The PDK used here is ASAP7 with modified .lib files: the timing, capacitance and power values were changed, while the .lef, .gds and wire RC files are unchanged. All results below are for the modified .lib, and differ from what the original PDK gives.

## config.mk

```make
export PLATFORM = asap7
export DESIGN_NAME = win_tile_gen
export DESIGN_NICKNAME = d
export VERILOG_FILES = /design/src/rtl/win_pkg.sv /design/src/rtl/win_line_buf.sv /design/src/rtl/win_tile_gen.sv
export SDC_FILE = /design/constraint.sdc
export NUM_CORES = 1
export LEC_CHECK = 0
export BUFFER_PORTS_ARGS = -buffer_cell BUFx2_ASAP7_75t_R
export CAP_MARGIN = 20
export CORE_MARGIN = 2.5
export CORE_UTILIZATION = 45
export CORNER = TC
export CTS_BUF_LIST = BUFx4_ASAP7_75t_R BUFx8_ASAP7_75t_R
export CTS_CLUSTER_DIAMETER = 10
export CTS_CLUSTER_SIZE = 16
export DETAILED_ROUTE_END_ITERATION = 10
export PLACE_DENSITY = 0.66
export SYNTH_ARGS = -nofsm -noshare
export SYNTH_HDL_FRONTEND = slang
export SYNTH_SLANG_ARGS = --single-unit
export TC_NLDM_LIB_FILES = /design/modified/asap7sc7p5t_AO_RVT_TT_nldm_211120.lib /design/modified/asap7sc7p5t_INVBUF_RVT_TT_nldm_220122.lib /design/modified/asap7sc7p5t_OA_RVT_TT_nldm_211120.lib /design/modified/asap7sc7p5t_SIMPLE_RVT_TT_nldm_211120.lib /design/modified/asap7sc7p5t_SEQ_RVT_TT_nldm_220123.lib
```

## constraint.sdc

```tcl
# times in ps, capacitances in fF
create_clock -name clk -period 590 [get_ports clk]
set_input_delay 118 -clock clk [delete_from_list [all_inputs] [get_ports clk]]
set_output_delay 118 -clock clk [all_outputs]
set_load 1 [all_outputs]
```

## src/rtl/win_pkg.sv

```systemverilog
// Shared constants for the Winograd F(2x2,3x3) tile path: pixel width, tile geometry
// and the bit position of each tile element on the 128-bit bus.
package win_pkg;

  localparam int PIX_W  = 8;
  localparam int TILE_N = 16;
  localparam int TILE_W = TILE_N * PIX_W;

  // MSB position of element k; element 0 occupies the top byte of the bus.
  function automatic int tile_slice(input int k);
    return TILE_W - 1 - PIX_W * k;
  endfunction

endpackage

```

## src/rtl/win_line_buf.sv

```systemverilog
// Four-row circular line buffer with one write port and a combinational 4x4 window read.
// The bottom-right window element forwards the write-port data, because the completing
// pixel is only written on the same edge the tile is captured.
module win_line_buf #(
  parameter int IMG_W = 8
) (
  input  logic                       clk,
  input  logic                       we,
  input  logic [1:0]                 wr_row,
  input  logic [$clog2(IMG_W)-1:0]   wr_col,
  input  logic [win_pkg::PIX_W-1:0]  wr_data,
  input  logic [1:0]                 rd_row,
  input  logic [$clog2(IMG_W)-1:0]   rd_col,
  output logic [win_pkg::TILE_W-1:0] window
);
  import win_pkg::*;

  localparam int XW = $clog2(IMG_W);

  logic [PIX_W-1:0] mem [4][IMG_W];

  // Pixel storage; contents are intentionally left uninitialised across reset.
  always_ff @(posedge clk) begin
    if (we) begin
      mem[wr_row][wr_col] <= wr_data;
    end
  end

  // Window gather: rows wrap modulo 4, columns are contiguous from rd_col.
  always_comb begin
    window = '0;
    for (int k = 0; k < TILE_N - 1; k++) begin
      window[tile_slice(k) -: PIX_W] = mem[rd_row + 2'(k / 4)][rd_col + XW'(k % 4)];
    end
    window[tile_slice(TILE_N - 1) -: PIX_W] = wr_data;
  end

endmodule

```

## src/rtl/win_tile_gen.sv

```systemverilog
// Raster pixel stream to overlapping 4x4 tiles (stride 2) for the Winograd core.
// A tile is captured on the edge that accepts its bottom-right pixel.
module win_tile_gen #(
  parameter int IMG_W = 8,
  parameter int IMG_H = 8,
  parameter int PIX_W = 8
) (
  input  logic                     clk,
  input  logic                     rst,
  input  logic [PIX_W-1:0]         pix_in,
  input  logic                     pix_valid,
  output logic                     pix_ready,
  output logic [16*PIX_W-1:0]      tile,
  output logic                     tile_valid,
  input  logic                     tile_ready,
  output logic [$clog2(IMG_H)-1:0] tile_row,
  output logic [$clog2(IMG_W)-1:0] tile_col,
  output logic                     tile_last
);
  import win_pkg::*;

  localparam int XW = $clog2(IMG_W);
  localparam int YW = $clog2(IMG_H);

  logic [XW-1:0]            x_r;
  logic [YW-1:0]            y_r;
  logic [XW-1:0]            c0;
  logic [YW-1:0]            r0;
  logic                     accept;
  logic                     trigger;
  logic                     x_end;
  logic                     y_end;
  logic [TILE_N*PIX_W-1:0]  window;

  assign pix_ready = !rst && (!tile_valid || tile_ready);
  assign accept    = pix_valid && pix_ready;
  assign x_end     = (x_r == XW'(IMG_W - 1));
  assign y_end     = (y_r == YW'(IMG_H - 1));
  assign c0        = x_r - XW'(3);
  assign r0        = y_r - YW'(3);
  // Odd coordinates >= 3 mark the bottom-right corner of a stride-2 tile.
  assign trigger   = accept && y_r[0] && x_r[0] && (y_r >= YW'(3)) && (x_r >= XW'(3));

  win_line_buf #(.IMG_W(IMG_W)) u_line_buf (
    .clk     (clk),
    .we      (accept),
    .wr_row  (y_r[1:0]),
    .wr_col  (x_r),
    .wr_data (pix_in),
    .rd_row  (r0[1:0]),
    .rd_col  (c0),
    .window  (window)
  );

  // Raster counters, tile capture and output handshake.
  always_ff @(posedge clk) begin
    if (rst) begin
      x_r        <= '0;
      y_r        <= '0;
      tile       <= '0;
      tile_valid <= 1'b0;
      tile_row   <= '0;
      tile_col   <= '0;
      tile_last  <= 1'b0;
    end else begin
      if (accept) begin
        if (x_end) begin
          x_r <= '0;
          y_r <= y_end ? '0 : y_r + YW'(1);
        end else begin
          x_r <= x_r + XW'(1);
        end
      end
      if (trigger) begin
        tile       <= window;
        tile_valid <= 1'b1;
        tile_row   <= {1'b0, r0[YW-1:1]};
        tile_col   <= {1'b0, c0[XW-1:1]};
        tile_last  <= x_end && y_end;
      end else if (tile_ready) begin
        tile_valid <= 1'b0;
      end
    end
  end

endmodule

```

## asap7_excerpts/config.mk

```make
# Excerpt of asap7/config.mk
# The design's config.mk overrides what is set with ?=.
export DONT_USE_CELLS          = *x1p*_ASAP7* *xp*_ASAP7*
export DONT_USE_CELLS          += SDF* ICG*
export IO_PLACER_H             ?= M4
export IO_PLACER_V             ?= M5
export PLACE_DENSITY ?= 0.60
export MIN_ROUTING_LAYER       ?= M2
export MIN_CLK_ROUTING_LAYER   ?= M4
export MAX_ROUTING_LAYER       ?= M7
```

## asap7_excerpts/tech.lef

```lef
# Excerpt of asap7/lef/asap7_tech_1x_201209.lef
LAYER M1
  TYPE ROUTING ;
  DIRECTION VERTICAL ;
  PITCH 0.036 ;
  WIDTH 0.018 ;
END M1
LAYER M2
  TYPE ROUTING ;
  DIRECTION HORIZONTAL ;
  WIDTH 0.018 ;
  PITCH 0.045 0.036 ;
END M2
LAYER M3
  TYPE ROUTING ;
  DIRECTION VERTICAL ;
  PITCH 0.036 ;
  WIDTH 0.018 ;
END M3
LAYER M4
  TYPE ROUTING ;
  DIRECTION HORIZONTAL ;
  PITCH 0.048 ;
  WIDTH 0.024 ;
END M4
LAYER M5
  TYPE ROUTING ;
  DIRECTION VERTICAL ;
  PITCH 0.048 ;
  WIDTH 0.024 ;
END M5
LAYER M6
  TYPE ROUTING ;
  DIRECTION HORIZONTAL ;
  PITCH 0.064 ;
  WIDTH 0.032 ;
END M6
LAYER M7
  TYPE ROUTING ;
  DIRECTION VERTICAL ;
  PITCH 0.064 ;
  WIDTH 0.032 ;
  TYPE ROUTING ;
  DIRECTION VERTICAL ;
END M7
# Excerpt of asap7/lef/asap7sc7p5t_28_R_1x_220121a.lef
SITE asap7sc7p5t
  CLASS CORE ;
  SIZE 0.054 BY 0.270 ;
END asap7sc7p5t
```

## asap7_excerpts/setRC.tcl

```tcl
# Excerpt of asap7/setRC.tcl
# kohm/um and fF/um, for estimates until the routed wires are extracted.
set_layer_rc -layer M2 -resistance 4.62311E-02 -capacitance 1.84542E-01
set_layer_rc -layer M3 -resistance 3.63251E-02 -capacitance 1.53955E-01
set_layer_rc -layer M4 -resistance 2.03083E-02 -capacitance 1.89434E-01
set_layer_rc -layer M5 -resistance 1.93005E-02 -capacitance 1.71593E-01
set_layer_rc -layer M6 -resistance 1.18619E-02 -capacitance 1.76146E-01
set_layer_rc -layer M7 -resistance 1.25311E-02 -capacitance 1.47030E-01
set_wire_rc -signal -resistance 3.23151E-02 -capacitance 1.73323E-01
set_wire_rc -clock -resistance 5.13971E-02 -capacitance 1.44549E-01
```

## asap7_excerpts/modified/cells.lib

```liberty
/* modified .lib: these are not the original PDK's values */
/* An excerpt, not the whole library; the values are the modified ones that the flow read. It holds,
   for a selection of cell families, the type with the most total area after synthesis (run 1). Some
   cells of the worst setup path after synthesis (run 1) are included. Some of that path's arcs have
   their delay table, with only the index points near the path's slews and loads. Where several
   tables fit an arc's edges, the slowest sets its delay; tables that set no delay on this path are
   left out. Further tables are examples, with their first few index points only. All files have the
   units and conditions of the first. Everything else is left out. */
/* /design/modified/asap7sc7p5t_AO_RVT_TT_nldm_211120.lib (modified) */
library (asap7sc7p5t_AO_RVT_TT_nldm_211120) {
  delay_model : table_lookup;
  capacitive_load_unit (1,ff);
  leakage_power_unit : "1pW";
  time_unit : "1ps";
  voltage_unit : "1V";
  nom_voltage : 0.7;
  lu_table_template (delay_template_7x7_x1) {
    variable_1 : input_net_transition;
    variable_2 : total_output_net_capacitance;
  }
  cell (AO21x1_ASAP7_75t_R) {
    area : 0.08748;
    leakage_power () {
      value : 115.266;
    }
    pin (Y) {
      direction : output;
      function : "(A1 * A2) + (B)";
      max_capacitance : 46.08;
      timing () {
        related_pin : "A1";
        timing_sense : positive_unate;
        timing_type : combinational;
        cell_rise (delay_template_7x7_x1) {
          index_1 ("5, 10, 20");
          index_2 ("0.72, 1.44, 2.88");
          values ( \
            "21.0356, 25.1644, 32.6668", \
            "22.4334, 26.5601, 34.0556", \
            "25.0009, 29.132, 36.6427" \
          );
        }
      }
    }
    pin (A1) {
      direction : input;
      capacitance : 0.583826;
    }
    pin (A2) {
      direction : input;
      capacitance : 0.598521;
    }
    pin (B) {
      direction : input;
      capacitance : 0.599274;
    }
  }
}
/* /design/modified/asap7sc7p5t_INVBUF_RVT_TT_nldm_220122.lib (modified) */
library (asap7sc7p5t_INVBUF_RVT_TT_nldm_211120) {
  lu_table_template (delay_template_7x7_x1) {
    variable_1 : input_net_transition;
    variable_2 : total_output_net_capacitance;
  }
  cell (BUFx2_ASAP7_75t_R) {
    area : 0.0729;
    leakage_power () {
      value : 200.546;
    }
    pin (Y) {
      direction : output;
      function : "A";
      max_capacitance : 92.16;
      timing () {
        related_pin : "A";
        timing_sense : positive_unate;
        timing_type : combinational;
        cell_fall (delay_template_7x7_x1) {
          index_1 ("5, 10, 20, 40, 80");
          index_2 ("2.88, 5.76, 11.52");
          values ( \
            "31.4158, 39.0995, 53.2297", \
            "33.9081, 41.5926, 55.7235", \
            "39.1559, 46.7426, 61.0225", \
            "48.7955, 56.5103, 70.6982", \
            "62.1153, 70.2272, 84.5682" \
          );
        }
      }
    }
    pin (A) {
      direction : input;
      capacitance : 0.502222;
    }
  }
  cell (INVx1_ASAP7_75t_R) {
    area : 0.04374;
    leakage_power () {
      value : 47.5777;
    }
    pin (Y) {
      direction : output;
      function : "!A";
      max_capacitance : 46.08;
      timing () {
        related_pin : "A";
        timing_sense : negative_unate;
        timing_type : combinational;
        cell_rise (delay_template_7x7_x1) {
          index_1 ("5, 10");
          index_2 ("0.72, 1.44, 2.88");
          values ( \
            "5.80201, 8.26665, 13.0834", \
            "7.30746, 9.75736, 14.5428" \
          );
        }
      }
    }
    pin (A) {
      direction : input;
      capacitance : 0.588932;
    }
  }
}
/* /design/modified/asap7sc7p5t_OA_RVT_TT_nldm_211120.lib (modified) */
library (asap7sc7p5t_OA_RVT_TT_nldm_211120) {
  lu_table_template (delay_template_7x7_x1) {
    variable_1 : input_net_transition;
    variable_2 : total_output_net_capacitance;
  }
  power_lut_template (power_template_7x7_x1) {
    variable_1 : input_transition_time;
    variable_2 : total_output_net_capacitance;
  }
  cell (OA21x2_ASAP7_75t_R) {
    area : 0.10206;
    leakage_power () {
      value : 186.713;
    }
    pin (Y) {
      direction : output;
      function : "(A1 * B) + (A2 * B)";
      max_capacitance : 92.16;
      timing () {
        related_pin : "B";
        timing_sense : positive_unate;
        timing_type : combinational;
        when : "(A1 * !A2)";
        cell_rise (delay_template_7x7_x1) {
          index_1 ("5, 10, 20");
          index_2 ("1.44, 2.88");
          values ( \
            "28.7665, 33.6211", \
            "30.2856, 35.1379", \
            "33.3068, 38.1513" \
          );
        }
      }
      internal_power () {
        related_pin : "B";
        when : "(!A1 * A2)";
        rise_power (power_template_7x7_x1) {
          index_1 ("5, 10");
          index_2 ("1.44, 2.88, 5.76");
          values ( \
            "0.193944, 0.203316, 0.212825", \
            "0.189809, 0.198899, 0.208651" \
          );
        }
      }
    }
    pin (A1) {
      direction : input;
      capacitance : 0.515856;
    }
    pin (A2) {
      direction : input;
      capacitance : 0.543949;
    }
    pin (B) {
      direction : input;
      capacitance : 0.532568;
    }
  }
}
/* /design/modified/asap7sc7p5t_SIMPLE_RVT_TT_nldm_211120.lib (modified) */
library (asap7sc7p5t_SIMPLE_RVT_TT_nldm_211120) {
  lu_table_template (delay_template_7x7_x1) {
    variable_1 : input_net_transition;
    variable_2 : total_output_net_capacitance;
  }
  power_lut_template (power_template_7x7_x1) {
    variable_1 : input_transition_time;
    variable_2 : total_output_net_capacitance;
  }
  cell (AND2x2_ASAP7_75t_R) {
    area : 0.08748;
    leakage_power () {
      value : 140.799;
    }
    pin (Y) {
      direction : output;
      function : "(A * B)";
      max_capacitance : 92.16;
      timing () {
        related_pin : "A";
        timing_sense : positive_unate;
        timing_type : combinational;
        cell_rise (delay_template_7x7_x1) {
          index_1 ("5, 10");
          index_2 ("1.44, 2.88, 5.76");
          values ( \
            "17.8557, 21.1482, 26.8688", \
            "18.9687, 22.2513, 27.9939" \
          );
        }
      }
    }
    pin (A) {
      direction : input;
      capacitance : 0.372161;
    }
    pin (B) {
      direction : input;
      capacitance : 0.405268;
    }
  }
  cell (NAND2x1_ASAP7_75t_R) {
    area : 0.08748;
    leakage_power () {
      value : 72.9884;
    }
    pin (Y) {
      direction : output;
      function : "(!A) + (!B)";
      max_capacitance : 46.08;
      timing () {
        related_pin : "B";
        timing_sense : negative_unate;
        timing_type : combinational;
        cell_rise (delay_template_7x7_x1) {
          index_1 ("10, 20, 40, 80");
          index_2 ("0.72, 1.44, 2.88");
          values ( \
            "8.23122, 10.6666, 15.4243", \
            "10.7798, 13.5917, 18.3477", \
            "14.3985, 18.235, 24.2078", \
            "19.5637, 24.8642, 32.9557" \
          );
        }
      }
      internal_power () {
        related_pin : "B";
        rise_power (power_template_7x7_x1) {
          index_1 ("5, 10, 20");
          index_2 ("0.72, 1.44, 2.88");
          values ( \
            "0.304415, 0.316525, 0.326332", \
            "0.292439, 0.301927, 0.312901", \
            "0.280592, 0.287811, 0.298746" \
          );
        }
      }
    }
    pin (A) {
      direction : input;
      capacitance : 0.891165;
    }
    pin (B) {
      direction : input;
      capacitance : 0.891298;
    }
  }
  cell (NOR2x1_ASAP7_75t_R) {
    area : 0.08748;
    leakage_power () {
      value : 57.444;
    }
    pin (Y) {
      direction : output;
      function : "(!A * !B)";
      max_capacitance : 46.08;
      timing () {
        related_pin : "A";
        timing_sense : negative_unate;
        timing_type : combinational;
        cell_rise (delay_template_7x7_x1) {
          index_1 ("5, 10");
          index_2 ("0.72, 1.44");
          values ( \
            "10.7305, 13.9744", \
            "12.469, 15.7384" \
          );
        }
      }
    }
    pin (A) {
      direction : input;
      capacitance : 1.17159;
    }
    pin (B) {
      direction : input;
      capacitance : 1.1901;
    }
  }
  cell (OR3x1_ASAP7_75t_R) {
    area : 0.08748;
    leakage_power () {
      value : 68.1627;
    }
    pin (Y) {
      direction : output;
      function : "(A) + (B) + (C)";
      max_capacitance : 46.08;
    }
    pin (A) {
      direction : input;
      capacitance : 0.467292;
    }
    pin (B) {
      direction : input;
      capacitance : 0.436919;
    }
    pin (C) {
      direction : input;
      capacitance : 0.437145;
    }
  }
  cell (OR4x1_ASAP7_75t_R) {
    area : 0.10206;
    pin (Y) {
      direction : output;
      function : "(A) + (B) + (C) + (D)";
      max_capacitance : 46.08;
      timing () {
        related_pin : "B";
        timing_sense : positive_unate;
        timing_type : combinational;
        cell_fall (delay_template_7x7_x1) {
          index_1 ("20, 40");
          index_2 ("0.72, 1.44");
          values ( \
            "46.9204, 52.0052", \
            "52.7211, 57.7889" \
          );
        }
      }
    }
    pin (A) {
      direction : input;
      capacitance : 0.470978;
    }
    pin (B) {
      direction : input;
      capacitance : 0.435965;
    }
    pin (C) {
      direction : input;
      capacitance : 0.432744;
    }
    pin (D) {
      direction : input;
      capacitance : 0.448113;
    }
  }
  cell (TIELOx1_ASAP7_75t_R) {
    area : 0.04374;
    leakage_power () {
      value : 1.2748;
    }
    pin (L) {
      direction : output;
      function : "0";
    }
  }
  cell (XNOR2x2_ASAP7_75t_R) {
    area : 0.16038;
    leakage_power () {
      value : 198.691;
    }
    pin (Y) {
      direction : output;
      function : "(A * B) + (!A * !B)";
      max_capacitance : 92.16;
      timing () {
        related_pin : "A";
        timing_sense : positive_unate;
        timing_type : combinational;
        when : "B";
        cell_rise (delay_template_7x7_x1) {
          index_1 ("5, 10");
          index_2 ("1.44, 2.88");
          values ( \
            "32.8458, 38.389", \
            "34.5776, 40.1201" \
          );
        }
      }
    }
    pin (A) {
      direction : input;
      capacitance : 1.04074;
    }
    pin (B) {
      direction : input;
      capacitance : 1.00617;
    }
  }
}
/* /design/modified/asap7sc7p5t_SEQ_RVT_TT_nldm_220123.lib (modified) */
library (asap7sc7p5t_SEQ_RVT_TT_nldm_220123) {
  lu_table_template (delay_template_7x7) {
    variable_1 : input_net_transition;
    variable_2 : total_output_net_capacitance;
  }
  power_lut_template (passive_power_template_7x1) {
    variable_1 : input_transition_time;
  }
  cell (DFFHQNx1_ASAP7_75t_R) {
    area : 0.2916;
    leakage_power () {
      value : 234.332;
    }
    pin (QN) {
      direction : output;
      function : "IQN";
      max_capacitance : 46.08;
      timing () {
        related_pin : "CLK";
        timing_sense : non_unate;
        timing_type : rising_edge;
        cell_rise (delay_template_7x7) {
          index_1 ("5, 10, 20");
          index_2 ("0.72, 1.44, 2.88");
          values ( \
            "44.0725, 48.653, 56.1132", \
            "45.6946, 50.2803, 57.7421", \
            "48.7574, 53.3444, 60.8054" \
          );
        }
      }
    }
    pin (CLK) {
      direction : input;
      capacitance : 0.488978;
      internal_power () {
        when : "(!D * !QN)";
        fall_power (passive_power_template_7x1) {
          index_1 ("5, 10, 20");
          values ( \
            "0.642697, 0.638854, 0.632247" \
          );
        }
      }
    }
    pin (D) {
      direction : input;
      capacitance : 0.575587;
    }
    ff (IQN,IQNN) {
      clocked_on : "CLK";
      next_state : "!D";
    }
  }
}
```

Results with the modified .lib:
[After elaboration in Yosys (flattened, before gate mapping)]
Memory sizes are Yosys's and may differ from the RTL's.
Index checks and enable logic that the tools add are counted.
Storage, ports and cells
  bits in writable memories: 256
  input bits: 12
  memories: 1
  register bits: 140
Operators by class
  bitwise gates (word level): 5
  mux-type cells: 53
  $add $sub $neg: 10
  reduce and logical (&&, ||, !) cells: 13
  equal/unequal tests: 2
  magnitude comparators: 8
Memory list
  u_line_buf.mem: depth 4, bits a word 64, rd ports 4, clocked after memory_dff 0, write ports 1, line win_line_buf.sv:20  | logic [PIX_W-1:0] mem [4][IMG_W];
Operator list (number)
  binary-select mux 8 bit (select 3 bit): 15
  2-to-1 mux 8 bit: 31
  2-to-1 mux 64 bit: 1
  demux 8 bit (select 3 bit): 1
  greater-or-equal comparator 4 bit (second input constant): 5
  NOT 3 -> 4 bit: 5
  adder 3 x 1 -> 3 bit (second input constant): 3
  logical AND 1 bit: 8
  adder 3 x 2 -> 3 bit (second input constant): 2
  == test 3 bit (second input constant): 2
  greater-or-equal comparator 3 x 2 -> 1 bit (second input constant): 2
  2-to-1 mux 3 bit: 2
  subtractor 3 x 2 -> 3 bit (second input constant): 2
  adder 2 bit (second input constant): 2
  < comparator 4 x 1 -> 1 bit (second input constant): 1
  2-to-1 mux 1 bit: 3
  adder 2 x 1 -> 2 bit (second input constant): 1
  zero test 1 bit: 2
  AND reduction 2 bit: 1
  nonzero test 2 bit: 1
  logical OR 1 bit: 1

[Logic depth before layout (Yosys ltp)]
Gate-level depths: netlist (run 1).
  depth after elaboration: 9
  gate-level depth with buffers: 10

[Cells and area by module]
From an unflattened synthesis (run 1), not the netlist that was laid out.
Second synthesis, totals
  cell total of the unflattened synthesis: 4050
  area, all modules: 451.076 µm²
Modules (own cells, without submodules)
  win_line_buf: cells each 3274, times used 1, area each 353.215 µm²
  win_tile_gen: cells each 776, times used 1, area each 97.861 µm²

[Worst setup path before layout (run 1)]
No wires, ideal clock.
  path type: input to register
  start: in rst
  end: mem u_line_buf.mem[2][6] (netlist name)
  arrival time: 461.8 ps
  path slack: 109.0 ps
  library setup time: 19.2 ps
  data required time: 570.8 ps
  cell stages on the path: 9
  path through: BUFx2 OR4x1 BUFx3 BUFx2 OR3x1 BUFx2 BUFx2 NAND2x1 OA21x2
On the way
  longest elaborated chain between the ends: 5
Ends and longest elaborated chain
  start, declared: line win_tile_gen.sv:9  | input logic rst,
  zero test 1 bit: line win_tile_gen.sv:35  | assign pix_ready = !rst && (!tile_valid || tile_ready);
  logical AND 1 bit: line win_tile_gen.sv:35
  logical AND 1 bit: line win_tile_gen.sv:36  | assign accept = pix_valid && pix_ready;
  2-to-1 mux 1 bit: line win_line_buf.sv:24  | if (we) begin
  2-to-1 mux 64 bit (not written as such): line win_line_buf.sv:25  | mem[wr_row][wr_col] <= wr_data;
  end, declared: line win_line_buf.sv:20
No other way between the ends.

[Final worst setup path (run 1)]
  start: reg x_r[0]
  end: reg tile[82]
On the way
  longest elaborated chain between the ends: 6
Ends and longest elaborated chain
  start, declared: line win_tile_gen.sv:25  | logic [XW-1:0] x_r;
  start signal, assigned: line win_tile_gen.sv:71  | x_r <= x_r + XW'(1);
  subtractor 3 x 2 -> 3 bit: line win_tile_gen.sv:39  | assign c0 = x_r - XW'(3);
  adder 3 x 1 -> 3 bit: line win_line_buf.sv:33  | window[tile_slice(k) -: PIX_W] = mem[rd_row + 2'(k / 4)][rd_col + XW'(k % 4)];
  NOT 3 -> 4 bit (not written as such): line win_line_buf.sv:33
  binary-select mux 8 bit (select 3 bit): line win_line_buf.sv:33
  2-to-1 mux 8 bit (not written as such) (2 in series): line win_line_buf.sv:33
  end signal, assigned: line win_tile_gen.sv:75  | tile <= window;
  end, declared: line win_tile_gen.sv:13  | output logic [16*PIX_W-1:0] tile,
Parallel ways exist; a longest one is shown, timed or not. The select of a mux whose other input is x is not followed.
A chain may end at the register's enable or synchronous reset.

[Use of the excerpt's cells after synthesis (run 1)]
Instances and area
  DFFHQNx1: number 396, area of all instances 115.474 µm²
  OA21x2: number 536, area of all instances 54.704 µm²
  NAND2x1: number 427, area of all instances 37.354 µm²
  AO21x1: number 250, area of all instances 21.870 µm²
  BUFx2: number 285, area of all instances 20.776 µm²
  INVx1: number 287, area of all instances 12.553 µm²
  AND2x2: number 142, area of all instances 12.422 µm²
  OR3x1: number 57, area of all instances 4.986 µm²
  OR4x1: number 22, area of all instances 2.245 µm²
  NOR2x1: number 24, area of all instances 2.100 µm²
  XNOR2x2: number 1, area of all instances 0.160 µm²
  TIELOx1: number 1, area of all instances 0.044 µm²
  types not in the excerpt (27): number 1021, area of all instances 129.077 µm²
  total: number 3449, area of all instances 413.766 µm²

[Slew, load and delay along the worst setup path after synthesis (run 1)]
No wires, ideal clock.
Start of the path
  path type: input to register
  input arrival: 118.0 ps
Arcs
  BUFx2: pins A -> Y, transitions fall -> fall, input transition 0.0 ps, load capacitance 4.38 fF, cell delay 32.9 ps, arrival at the output 150.9 ps
  OR4x1: pins B -> Y, transitions fall -> fall, input transition 28.0 ps, load capacitance 0.59 fF, cell delay 48.3 ps, arrival at the output 199.3 ps
  BUFx3: pins A -> Y, transitions fall -> fall, input transition 16.5 ps, load capacitance 5.10 fF, cell delay 37.7 ps, arrival at the output 237.0 ps
  BUFx2: pins A -> Y, transitions fall -> fall, input transition 23.5 ps, load capacitance 4.69 fF, cell delay 45.6 ps, arrival at the output 282.6 ps
  OR3x1: pins A -> Y, transitions fall -> fall, input transition 29.8 ps, load capacitance 0.50 fF, cell delay 39.0 ps, arrival at the output 321.7 ps
  BUFx2: pins A -> Y, transitions fall -> fall, input transition 13.6 ps, load capacitance 5.85 fF, cell delay 43.7 ps, arrival at the output 365.3 ps
  BUFx2: pins A -> Y, transitions fall -> fall, input transition 35.0 ps, load capacitance 6.13 fF, cell delay 55.0 ps, arrival at the output 420.3 ps
  NAND2x1: pins B -> Y, transitions fall -> rise, input transition 36.9 ps, load capacitance 0.53 fF, cell delay 12.9 ps, arrival at the output 433.2 ps
  OA21x2: pins B -> Y, transitions rise -> rise, input transition 14.0 ps, load capacitance 0.58 fF, cell delay 28.6 ps, arrival at the output 461.8 ps
End of the path
  arrival time: 461.8 ps
  data required time: 570.8 ps
  path slack: 109.0 ps

Results with the modified .lib:
==> results of run 1 <==
[cell type report]
type / count / area [um2]
fillers: 4730 / 487
multi-input cells: 2360 / 253
flip-flops and latches: 396 / 116
repair buffers: 257 / 22.3
inverters: 288 / 12.7
well taps: 278 / 8.11
clock buffers: 44 / 6.75
clock inverters: 5 / 0.991
tie cells: 2 / 0.0875
[through the flow]
stage | cells | hold WS (ps) | utilization (%) | worst slack, ps
6_report | 3630 | 35.3 | 46.3 | 42.0
3_5_place_dp | 3581 | 64.1 | 45.4 | 70.7
5_1_grt | 3630 | 28.4 | 46.3 | 48.9
2_1_floorplan | 3450 | 61.4 | - | 109
3_3_place_gp | 3581 | 64.8 | 45.4 | 74.7
4_1_cts | 3630 | 26.4 | 46.3 | 66.0
[power groups by stage]
stage	Sequential [uW]	Clock (uW)	Combinational, uW
5_1_grt	953	500	333
2_1_floorplan	984	0	265
3_5_place_dp	990	0	317
6_report	952	482	328
3_3_place_gp	990	0	317
4_1_cts	952	476	318
[metal layers]
metal  up-vias  wire length (um)  global-route usage [%]
M2       19300              5010                    30.8
M6           0                61                   0.334
M3        3864              6120                    23.5
M5          34               921                    5.20
M4         508              2920                    7.97
M1       12200                 -                       -
M7           -                 0                       0
[registers in the layout, summed over array words and instances, names as in the netlist]
name            flops
tile              128
tile_row            2
tile_col            2
u_line_buf.mem    256
x_r                 3
y_r                 3
tile_valid          1
tile_last           1
[cell families (layout without fill, tap and decap cells)]
kind of cell | after synthesis | after routing | share of synthesized area [%]
XOR/XNOR | 2 | 2 | 0.0775
AO/OA/AOI/OAI | 1587 | 1587 | 44.4
other | 1 | 2 | 0.0106
buffers and inverters | 692 | 594 | 11.0
flip-flops | 396 | 396 | 27.9
AND/OR/NAND/NOR | 771 | 771 | 16.7
[final timing paths]
check / startpoint / end / slack, ps / cells past startpoint
max: x_r[0] / tile[82] / 42 / 7
min: tile_ready / tile_valid / 35 / 3
max reg2reg: x_r[0] / tile[82] / 42 / 7
min reg2reg: u_line_buf.mem[3][7] / u_line_buf.mem[3][7] / 65 / 2
[worst register-to-register path, stage by stage, from the launching register on]
cell	delay, ps
DFFHQNx2	99
INVx1	68
AND2x2	77
BUFx3	93
AO22x1	46
AO221x1	52
AO221x1	48
OA211x2	52
[layout by cell type, fill, tap and decap left out, drive strengths merged, types with 14 or more instances in the layout]
master	count
AO22	101
OAI21	50
NOR2	26
OR3	57
NAND2	427
AND2	142
AOI21	111
OR2	37
OR4	22
AO221	113
AO21	250
AOI221	43
BUF	301
AOI22	25
OAI22	15
AO222	14
INV	291
OA211	230
AO32	36
DFFHQN	396
OR5	36
OA21	536
OA22	26
OA222	25
AND3	20
==> results.txt, run 1 <==
For the number of warning messages in the yosys log, the log shows 1. The first-pass iteration count of the detailed router was 4. Critical path's largest stage delay: 99 ps. Using the TritonRoute via totals, the vias-per-cell ratio works out to 9.90. For the global-route wire length before repair, the log shows 20.2 mm.

The critical path's top delay family was compound AO/OA/AOI/OAI gates. The run gives 35900 as the number of vias after detailed routing. Headroom to the max-slew limit came out at 24.1%.

Number of placement rows: 111. The final-report hold violation count is 0. The floorplan step set the die width to 35.3 um.

For the final routed DRC violation total, the log shows 0. Across the run, the number of max-cap violations was 0. After technology mapping, the gate count stands at 3449.

The routability congestion estimate was 0.728; the number of buffers on the longest clock path was 3. For this design, the CTS-stage hold fixing added 0 buffers. The repair_antennas step left the layout with diodes totalling 0. Summed over all nets, the half-perimeter wirelength after detailed placement is 11.5 mm. For this configuration, the core starts out at a cell density of 45.7%. The post-route total power came out at 1760 uW.

The logs give 30 for the number of buffers created by CTS and 27.9% for the sequential cell area fraction in the yosys report. At the later pin of the worst-skew pair, clock insertion delay measures 150 ps. The number of nets in the finished design is 3347, and the maximum number of pins on one net before global-route repair is 120.

On the final layout, the worst clock skew is 13.5 ps. The die covers 1250 um2. The worst setup path is of the reg -> reg kind. The kind of path behind the tightest hold check is in -> reg. The relative area change from synthesis to final layout was 1.35%.

In this run, distinct cell masters in the synthesized netlist total 39. The average wire length per cell after detail routing was 4.14 um. Most used flip-flop cell after synthesis: DFFHQNx1. The clock group share of total power is 27.3%, and the switching part of the total power is 27.8%. The number of gates resized after CTS was 0.

The slowest stage of the critical path is the DFFHQNx2 cell. STA classifies the critical path startpoint as a flip-flop. The tools report the total routing usage reported by global routing as 13.7%. The detail route stage leaves a number of antenna-violating nets equal to 0. Dividing the final minimum period by the clock period gives 92.9%. Setup repair after global routing left no endpoint under its margin. The number of H-tree branching levels came out at 1. The critical path buffer and inverter count came out at 2.

The run gives 0 as the number of pins with negative max-slew slack in the final report. The actual transition at the worst max-transition pin came out at 243 ps. After synthesis, the most frequently instantiated cells are 536 x OA21x2, 427 x NAND2x1, 396 x DFFHQNx1, 287 x INVx1, 285 x BUFx2.

TritonCTS built the clock tree. The number of global-route vias before repair is 28000, and the height of the die is 35.3 um. In this run the tool buffered the top-level ports with 146 buffer cells. The sum of negative setup slack was 0 ps. Internal power comes to 1270 uW. The power share of the sequential group was 54.0%.

The combinational power share was 18.6%; the fraction of synthesis flops using an asynchronous set or reset pin was 0%. At the worst endpoint, the arrival time is 684 ps. After clock tree synthesis, the setup repair step added 0 buffers. The clock net in this run drives a total of 396 sinks. Dividing the synthesized area by the synthesized cell count gives 0.120 um2. After synthesis, the largest area contributor takes up 27.9% of total cell area. Global routing finished with a remaining overflow of 0.

The register clock-pin slew on the reported worst setup and hold paths was 32 ps; the largest voltage drop on the vdd net was 0.00161 V. The detailed router finished its first iteration with 1276 violations. The total power per unit cell area was 4200 nW/um2; the fraction of layout instances using a drive strength above 1 was 39.7%. The post-synthesis sequential element count came out at 396.

Wires add up to 15.0 mm. The time the worst path needs with I/O delays and setup is 548 ps. In this run the cell area of the synthesized design comes to 414 um2. The cell area after layout came out at 419 um2. Timing would allow up to 1820 MHz. Yosys attributes the largest share of cell area to DFFHQNx1 28%, OA21x2 13%, NAND2x1 9.0%. For this design the top-level I/O count stands at 149. In the post-synthesis netlist, the cell with the most instances is OA21x2. For the final setup violation count, the log shows 0. Of all nets on the critical path, the largest fanout is 45. The worst setup path is captured at a flip-flop. Placeable core region: 906 um2. The flow ran to the end, and the final reports show no timing, DRC or antenna violations.

Once placement finished, the instance area stood at 412 um2. The root buffer cell was BUFx8. The most numerous cell type found on the critical path is AO221x1.

For the required time reported for the critical path endpoint, the log shows 726 ps. The dominant cell type by area after synthesis was DFFHQNx1. The analysis attributes to net switching a power of 489 uW. The leakage power total came out at 0.461 uW.

Traced cell by cell, the critical path runs through INVx1 -> AND2x2 -> BUFx3 -> AO22x1 -> AO221x1 -> AO221x1 -> OA211x2.
Note: power is estimated with default switching activity, not from simulation.
==> run 2, diff against run 1 <==
- CORE_ASPECT_RATIO: not set -> 1.75
- CTS_BUF_LIST: BUFx4_ASAP7_75t_R BUFx8_ASAP7_75t_R -> BUFx4_ASAP7_75t_R BUFx8_ASAP7_75t_R BUFx16f_ASAP7_75t_R
Results with the modified .lib:
==> run 2 against run 1 <==
Effect of this change:
- sequential power about the same
- sequential cell count is the same
- worst hold slack lost 11 ps
- worst setup slack got worse by 13 ps
- cell count is 0.39% higher
- combinational power decreased by 3%
- maximum frequency fell by 2.2%
- utilization rose by 0.47 points
- critical path depth stayed put
- first-iteration DRC count fell by 6.3%
- total power increased by 7.0%
- die area rose by 0.96%
==> results.txt, run 2 (synthesized netlist as in run 1, its figures left out) <==
The switching power is 492 uW (was 489 uW). The total routing usage reported by global routing was 12.9% (was 13.7%); the number of vias after detailed routing was 34900 (was 35900). The clock group share of total power came out at 32.5% (was 27.3%). The tools report the number of pins with negative max-slew slack in the final report as 0 (unchanged). The leakage power total was 0.476 uW (was 0.461 uW). The tools report the routing usage on M4 as 4.03% (was 7.97%). The detailed-routed wire length on M4 is 1.89 mm (was 2.92 mm), and the internal power contribution is 1390 uW (was 1270 uW).

Setup repair after global routing left no endpoint under its margin. The width of the die is 27.9 um (was 35.3 um), and the number of buffers on the longest clock path is 3 (unchanged). The tools report the root buffer cell as BUFx8 (unchanged). The busiest metal layer after global routing was M3 (was M2).

The run gives 14.4 mm (was 15.0 mm) as the total detailed-routing wirelength. The destination of the worst register-to-register timing path was tile[96] (was tile[82]). The kind of path behind the tightest hold check is in -> reg (unchanged). The sum of negative setup slack is 0 ps (unchanged).

Critical-path cell list: INVx5 -> BUFx3 -> AOI21x1 -> AO21x1 -> AO32x1 -> OR4x1 -> OA211x2 (was INVx1 -> AND2x2 -> BUFx3 -> AO22x1 -> AO221x1 -> AO221x1 -> OA211x2). The first element of the critical path was y_r[1] (was x_r[0]). The tools report the minimum setup slack among reg-to-reg paths as 29 ps (was 42 ps).

The number of gates resized after cts is 0 (unchanged). The average wire length per cell after detail routing was 3.96 um (was 4.14 um); the total routed wire length on the M2 layer was 4.30 mm (was 5.01 mm). The critical path arrival came out at 708 ps (was 684 ps).

The number of hold buffers added after cts was 0 (unchanged). The die outline area is 1260 um2 (was 1250 um2). The largest voltage drop on the vdd net was 0.00230 V (was 0.00161 V). Critical path class: reg -> reg (unchanged). The final routed DRC violation total was 0 (unchanged). The timing endpoint of the critical path is tile[96] (was tile[82]).

The tools report the maximum number of pins on one net before global-route repair as 120 (unchanged). The critical path buffer and inverter count was 2 (unchanged); the register clock-pin slew on the reported worst setup and hold paths was 23 ps (was 32 ps). Highest fanout seen on the critical path: 43 (was 45). The run gives 0 (unchanged) as the number of buffers inserted by post-CTS setup repair. The tools report the final antenna diode count as 0 (unchanged). The number of fill cells in the layout came out at 4609 (was 4730).

The fraction of the cycle the final worst path needs works out to 95.0% (was 92.9%). The logs give 25.3% (was 30.8%) for the M2 demand-to-capacity share in global routing and 147 (was 111) for the number of placement rows. The tools report the startpoint of the most critical register-to-register path as y_r[1] (was x_r[0]).

Largest registers ranked by flip-flop count: u_line_buf.mem (256), tile (128) (unchanged). The most common cell after layout, fill and taps aside was OA21x2 (unchanged). The capturing element type of the critical path is a flip-flop (unchanged). The number of buffers created by CTS is 28 (was 30), and the actual transition at the worst max-transition pin is 249 ps (was 243 ps). The number of maximum-capacitance constraint violations was 0 (unchanged); the later-pin clock latency in the skew report was 157 ps (was 150 ps). The initial core utilization is 45.6% (was 45.7%), and the final setup violation count is 0 (unchanged). The tools report the number of global-route vias before repair as 28600 (was 28000). Combinational power share: 16.9% (was 18.6%). The first-pass iteration count of the detailed router came out at 6 (was 4). The post-route total power was 1890 uW (was 1760 uW); the number of H-tree branching levels was 1 (unchanged). The detailed-route vias per instance works out to 9.57 (was 9.90). The tools report the final-report hold violation count as 0 (unchanged). The total overflow reported by the global router is 0 (unchanged). Logic depth of the worst path, buffers included: 7 (unchanged). The M3 routed wirelength came out at 7.18 mm (was 6.12 mm). Total power per unit cell area: 4450 nW/um2 (was 4200 nW/um2). Element type at the critical path start: a flip-flop (unchanged). The logs give 1195 (was 1276) for the number of DRC violations after detailed-routing iteration 0 and 396 (unchanged) for the total number of clock tree sinks. The run finished with clean final reports. The cell with the biggest individual delay on the critical path was DFFHQNx3 (was DFFHQNx2).

The run gives 15.4 ps (was 13.5 ps) as the final clock skew. Power share of the sequential group: 50.6% (was 54.0%). Critical path's largest stage delay: 103 ps (was 99 ps).

Count of buffers from port buffering: 146 (unchanged). The residual antenna-violating net count after detailed routing was 0 (unchanged). The logs give 11.0 mm (was 11.5 mm) for the HPWL after detailed placement and 907 um2 (was 906 um2) for the placeable core region. The run gives 27.6% (was 23.5%) as the M3 usage in global routing.

The switching part of the total power was 26.1% (was 27.8%). The largest register by flop count is u_line_buf.mem (unchanged). Commonest cells after routing, fill and taps aside: 536 x OA21x2, 427 x NAND2x1, 393 x DFFHQNx1, 285 x INVx1, 249 x AO21x1 (unchanged).

For the worst slew slack as a fraction of its limit, the log shows 22.2% (was 24.1%). TritonCTS built the clock tree. Time the worst path needs with I/O delays and setup: 561 ps (was 548 ps). The critical path's top delay family is compound AO/OA/AOI/OAI gates (unchanged).

Fraction of layout instances using a drive strength above 1: 39.6% (was 39.7%). The worst-case reg-to-reg path depth is 7 (unchanged). The height of the die works out to 45.1 um (was 35.3 um). The relative area change from synthesis to final layout is 2.41% (was 1.35%). The logs give 1780 MHz (was 1820 MHz) for the maximum frequency from static timing analysis and 149 (unchanged) for the I/O pin total.

The required time reported for the critical path endpoint was 737 ps (was 726 ps). The flip-flop count of the largest register, all copies and words added was 256 (unchanged); the global-route wire length before repair was 19.6 mm (was 20.2 mm). The logs give 3351 (was 3347) for the number of nets in the finished design and 0.714 (was 0.728) for the routability congestion estimate.
## run 2: layout make-up
type / instances / area (um2) / area share (%)
timing repair buffer: 263 / 23.7 / 5.59
clock buffer: 41 / 10.3 / 2.43
sequential: 396 / 116 / 27.3
inverter: 288 / 12.7 / 3.00
tie: 2 / 0.0875 / 0.0206
tap: 294 / 8.57 / 2.02
multi-input combinational: 2360 / 253 / 59.7
## run 2: metrics by stage
| stage | setup WS, ps | hold WS [ps] | util [%] | std cells | area, um2 |
|---|---|---|---|---|---|
| 3_3_place_gp | 41.0 | 63.5 | 45.6 | 3603 | 413 |
| 6_report | 29.5 | 24.7 | 46.7 | 3644 | 424 |
| 2_1_floorplan | 109 | 61.4 | - | 3450 | 414 |
| 4_1_cts | 53.3 | 14.6 | 46.7 | 3644 | 424 |
| 3_5_place_dp | 39.3 | 64.2 | 45.6 | 3603 | 413 |
| 5_1_grt | 33.7 | 16.2 | 46.7 | 3644 | 424 |
## run 2: how the worst min path moves through the flow
stage / slack, ps / startpoint / end / cells past startpoint
CTS: 15 / tile_ready / tile_valid / 3
floorplan: 61 / tile[89] / tile[89] / 1
global placement: 64 / u_line_buf.mem[3][7] / u_line_buf.mem[3][7] / 2
finish: 25 / pix_in[4] / u_line_buf.mem[3][4] / 2
global route: 16 / tile_ready / tile_valid / 3
detailed placement: 64 / tile[95] / tile[95] / 1
## run 2: per-layer routing
layer / up-vias / share of wire, %
M1: 12200 / -
M2: 19000 / 30
M3: 3047 / 50
M4: 559 / 13
M5: 35 / 6.5
M6: 20 / 0.16
M7: - / 0.60
## run 2: power by group through the flow
stage | registers, uW | clock network, uW | logic [uW]
6_report | 954 | 614 | 319
5_1_grt | 955 | 635 | 325
4_1_cts | 953 | 611 | 311
3_5_place_dp | 990 | 0 | 310
3_3_place_gp | 990 | 0 | 309
2_1_floorplan | 984 | 0 | 265
==> run 3, diff against run 2 <==
- CELL_PAD_IN_SITES_DETAIL_PLACEMENT: not set -> 1
- CELL_PAD_IN_SITES_GLOBAL_PLACEMENT: not set -> 2
- CORE_UTILIZATION: 45 -> 41
- PLACE_DENSITY: 0.66 -> 0.85
Results with the modified .lib:
==> run 3 against run 2 <==
Effect of this change:
- clock power is 6.2% higher
- final area is 0.31% higher
- combinational power hardly changed
- largest power group unchanged
==> results.txt, run 3 (synthesized netlist as in run 1, its figures left out) <==
The number of standard cells in the final layout excluding fillers is 3672 (was 3644). The tools report the terminating pin of the worst hold path as tile[57] (was u_line_buf.mem[3][4]). Minimum setup slack among reg-to-reg paths: 37 ps (was 29 ps). The combinational power share came out at 16.6% (was 16.9%). The most common cell after layout, fill and taps aside is OA21x2 (unchanged).

Commonest cells after routing, fill and taps aside: 536 x OA21x2, 427 x NAND2x1, 393 x DFFHQNx1, 285 x INVx1, 249 x AO21x1 (unchanged). The detailed-route vias per instance is 9.69 (was 9.57), and the total number of clock tree sinks is 396 (unchanged). The maximum frequency from static timing analysis is 1810 MHz (was 1780 MHz), and the number of H-tree branching levels is 1 (unchanged). The number of hold buffers added after cts is 0 (unchanged), and the switching part of the total power is 26.2% (was 26.1%). For the total routed wire length on the M2 layer, the log shows 4.88 mm (was 4.30 mm).

The run gives 12.9% (about the same) as the total routing usage reported by global routing. The total overflow reported by the global router came out at 0 (unchanged). The routability congestion estimate came out at 0.681 (was 0.714). The critical path class is reg -> reg (unchanged).

For the number of fill cells in the layout, the log shows 6356 (was 4609). The actual transition at the worst max-transition pin was 258 ps (was 249 ps). The final routed DRC violation total was 0 (unchanged); the flip-flop count of the largest register, all copies and words added was 256 (unchanged). The fraction of layout instances using a drive strength above 1 was 39.9% (was 39.6%); the internal power contribution was 1420 uW (was 1390 uW). For the critical path arrival, the log shows 691 ps (was 708 ps). The tools report the final-report hold violation count as 0 (unchanged). The run gives 1.63 mm (was 1.89 mm) as the detailed-routed wire length on M4. The die outline area is 1360 um2 (was 1260 um2). The startpoint of the most critical register-to-register path is x_r[0] (was y_r[1]). The logs give 29900 (was 28600) for the number of global-route vias before repair and 0.476 uW (about the same) for the leakage power total.

The total detailed-routing wirelength came out at 15.4 mm (was 14.4 mm). The tools report the element type at the critical path start as a flip-flop (unchanged). The total power per unit cell area is 4530 nW/um2 (was 4450 nW/um2), and the highest fanout seen on the critical path is 65 (was 43). The post-place setup slack was 47.9 ps (was 39.3 ps); the time the worst path needs with I/O delays and setup was 553 ps (was 561 ps). The tools report the hold path startpoint as rst (was pix_in[4]). For the number of pins with negative max-slew slack in the final report, the log shows 0 (unchanged). The run gives 3620 (was 3603) as the number of cells after detailed placement. Largest registers ranked by flip-flop count: u_line_buf.mem (256), tile (128) (unchanged). The run gives 49.5% (was 50.6%) as the power share of the sequential group.

The global-route wire length before repair is 21.0 mm (was 19.6 mm). The fraction of the cycle the final worst path needs is 93.7% (was 95.0%). The largest register by flop count is u_line_buf.mem (unchanged). The relative area change from synthesis to final layout was 2.73% (was 2.41%); the register clock-pin slew on the reported worst setup and hold paths was 26 ps (was 23 ps). The kind of path behind the tightest hold check is in -> reg (unchanged). For the placeable core region, the log shows 997 um2 (was 907 um2).

The worst-case reg-to-reg path depth is 6 (was 7), and the switching power is 504 uW (was 492 uW). The final setup violation count is 0 (unchanged). The final clock skew was 16.0 ps (was 15.4 ps).

The tools report the maximum number of pins on one net before global-route repair as 120 (unchanged). Sum of negative setup slack: 0 ps (unchanged). TritonCTS built the clock tree. The height of the die works out to 47.0 um (was 45.1 um). For the M3 routed wirelength, the log shows 8.04 mm (was 7.18 mm).

Setup repair after global routing left no endpoint under its margin. The destination of the worst register-to-register timing path is tile[118] (was tile[96]). The run gives 0 (unchanged) as the number of maximum-capacitance constraint violations. The residual antenna-violating net count after detailed routing was 0 (unchanged); the largest voltage drop on the vdd net was 0.00240 V (was 0.00230 V).

The count of buffers from port buffering was 146 (unchanged). The number of cells on the worst hold path was 3 (was 2); the average wire length per cell after detail routing was 4.19 um (was 3.96 um). The post-route total power came out at 1930 uW (was 1890 uW). The final antenna diode count is 0 (unchanged).

The tools report the number of buffers on the longest clock path as 3 (unchanged). The later-pin clock latency in the skew report is 160 ps (was 157 ps), and the number of buffers created by CTS is 28 (unchanged). The clock group share of total power was 33.9% (was 32.5%); the I/O pin total was 149 (unchanged). The HPWL after detailed placement is 11.9 mm (was 11.0 mm), and the number of DRC violations after detailed-routing iteration 0 is 1148 (was 1195). The run finished with clean final reports. The logs give 154 (was 147) for the number of placement rows and 0 (unchanged) for the number of gates resized after cts.

The number of nets in the finished design came out at 3354 (was 3351). Number of vias after detailed routing: 35600 (was 34900). The worst slew slack as a fraction of its limit was 19.5% (was 22.2%); the slack of the critical path was 37.1 ps (was 29.5 ps). For the initial core utilization, the log shows 41.5% (was 45.6%). The capturing element type of the critical path is a flip-flop (unchanged). The root buffer cell is BUFx8 (unchanged). The width of the die is 29.0 um (was 27.9 um), and the first-pass iteration count of the detailed router is 5 (was 6).

The number of buffers inserted by post-CTS setup repair was 0 (unchanged). For the required time reported for the critical path endpoint, the log shows 728 ps (was 737 ps).
-- run 3: cell types whose count changed in the layout (fill, tap and decap cells not counted), sizes merged --
cell  delta
BUF     +14
-- run 3: critical path: stages (launching register included) --
cell,delay (ps)
DFFHQNx2,109
OR4x1,93
BUFx3,69
NOR2x1,32
BUFx6f,63
OA21x2,63
OA21x2,31
-- run 3: power groups by stage --
stage	registers [uW]	logic, uW	clock network, uW
after floorplan	984	265	0
after global placement	990	310	0
after detailed placement	990	313	0
after CTS	953	313	649
after global routing	955	327	674
final	954	320	652
-- run 3: per-stage QoR --
| stage | cell area, um2 | utilization [%] | hold slack [ps] |
|---|---|---|---|
| floorplan | 414 | - | 61.4 |
| global placement | 414 | 41.5 | 63.5 |
| detailed placement | 414 | 41.5 | 64.2 |
| CTS | 425 | 42.6 | 18.2 |
| global route | 425 | 42.6 | 18.1 |
| finish | 425 | 42.6 | 27.3 |
-- run 3: layout make-up --
| type | instances | area, um2 | share of cell area (%) |
|---|---|---|---|
| inverter | 288 | 12.7 | 2.99 |
| tap | 308 | 8.98 | 2.11 |
| clock buffer | 52 | 11.4 | 2.69 |
| sequential | 396 | 116 | 27.2 |
| timing repair buffer | 266 | 23.5 | 5.52 |
| tie | 2 | 0.0875 | 0.0206 |
| multi-input combinational | 2360 | 253 | 59.5 |
-- run 3: per-layer routing --
layer / global-route usage (%) / part of all wire [%] / up-vias
M6: 0.00906 / 0.046 / 11
M5: 4.32 / 5.2 / 17
M7: 0.266 / 0.22 / -
M4: 2.62 / 11 / 431
M3: 28.9 / 52 / 2824
M2: 25.7 / 32 / 20100
M1: - / - / 12200
-- run 3: how the worst max path moves through the flow --
| stage | startpoint | endpoint | slack, ps | cells past startpoint |
|---|---|---|---|---|
| floorplan | rst | u_line_buf.mem[2][6] | 109 | 9 |
| global placement | tile_ready | tile[117] | 59 | 7 |
| detailed placement | tile_ready | tile[20] | 48 | 8 |
| CTS | x_r[0] | tile[32] | 66 | 7 |
| global route | x_r[0] | tile[32] | 52 | 7 |
| finish | x_r[0] | tile[118] | 37 | 6 |
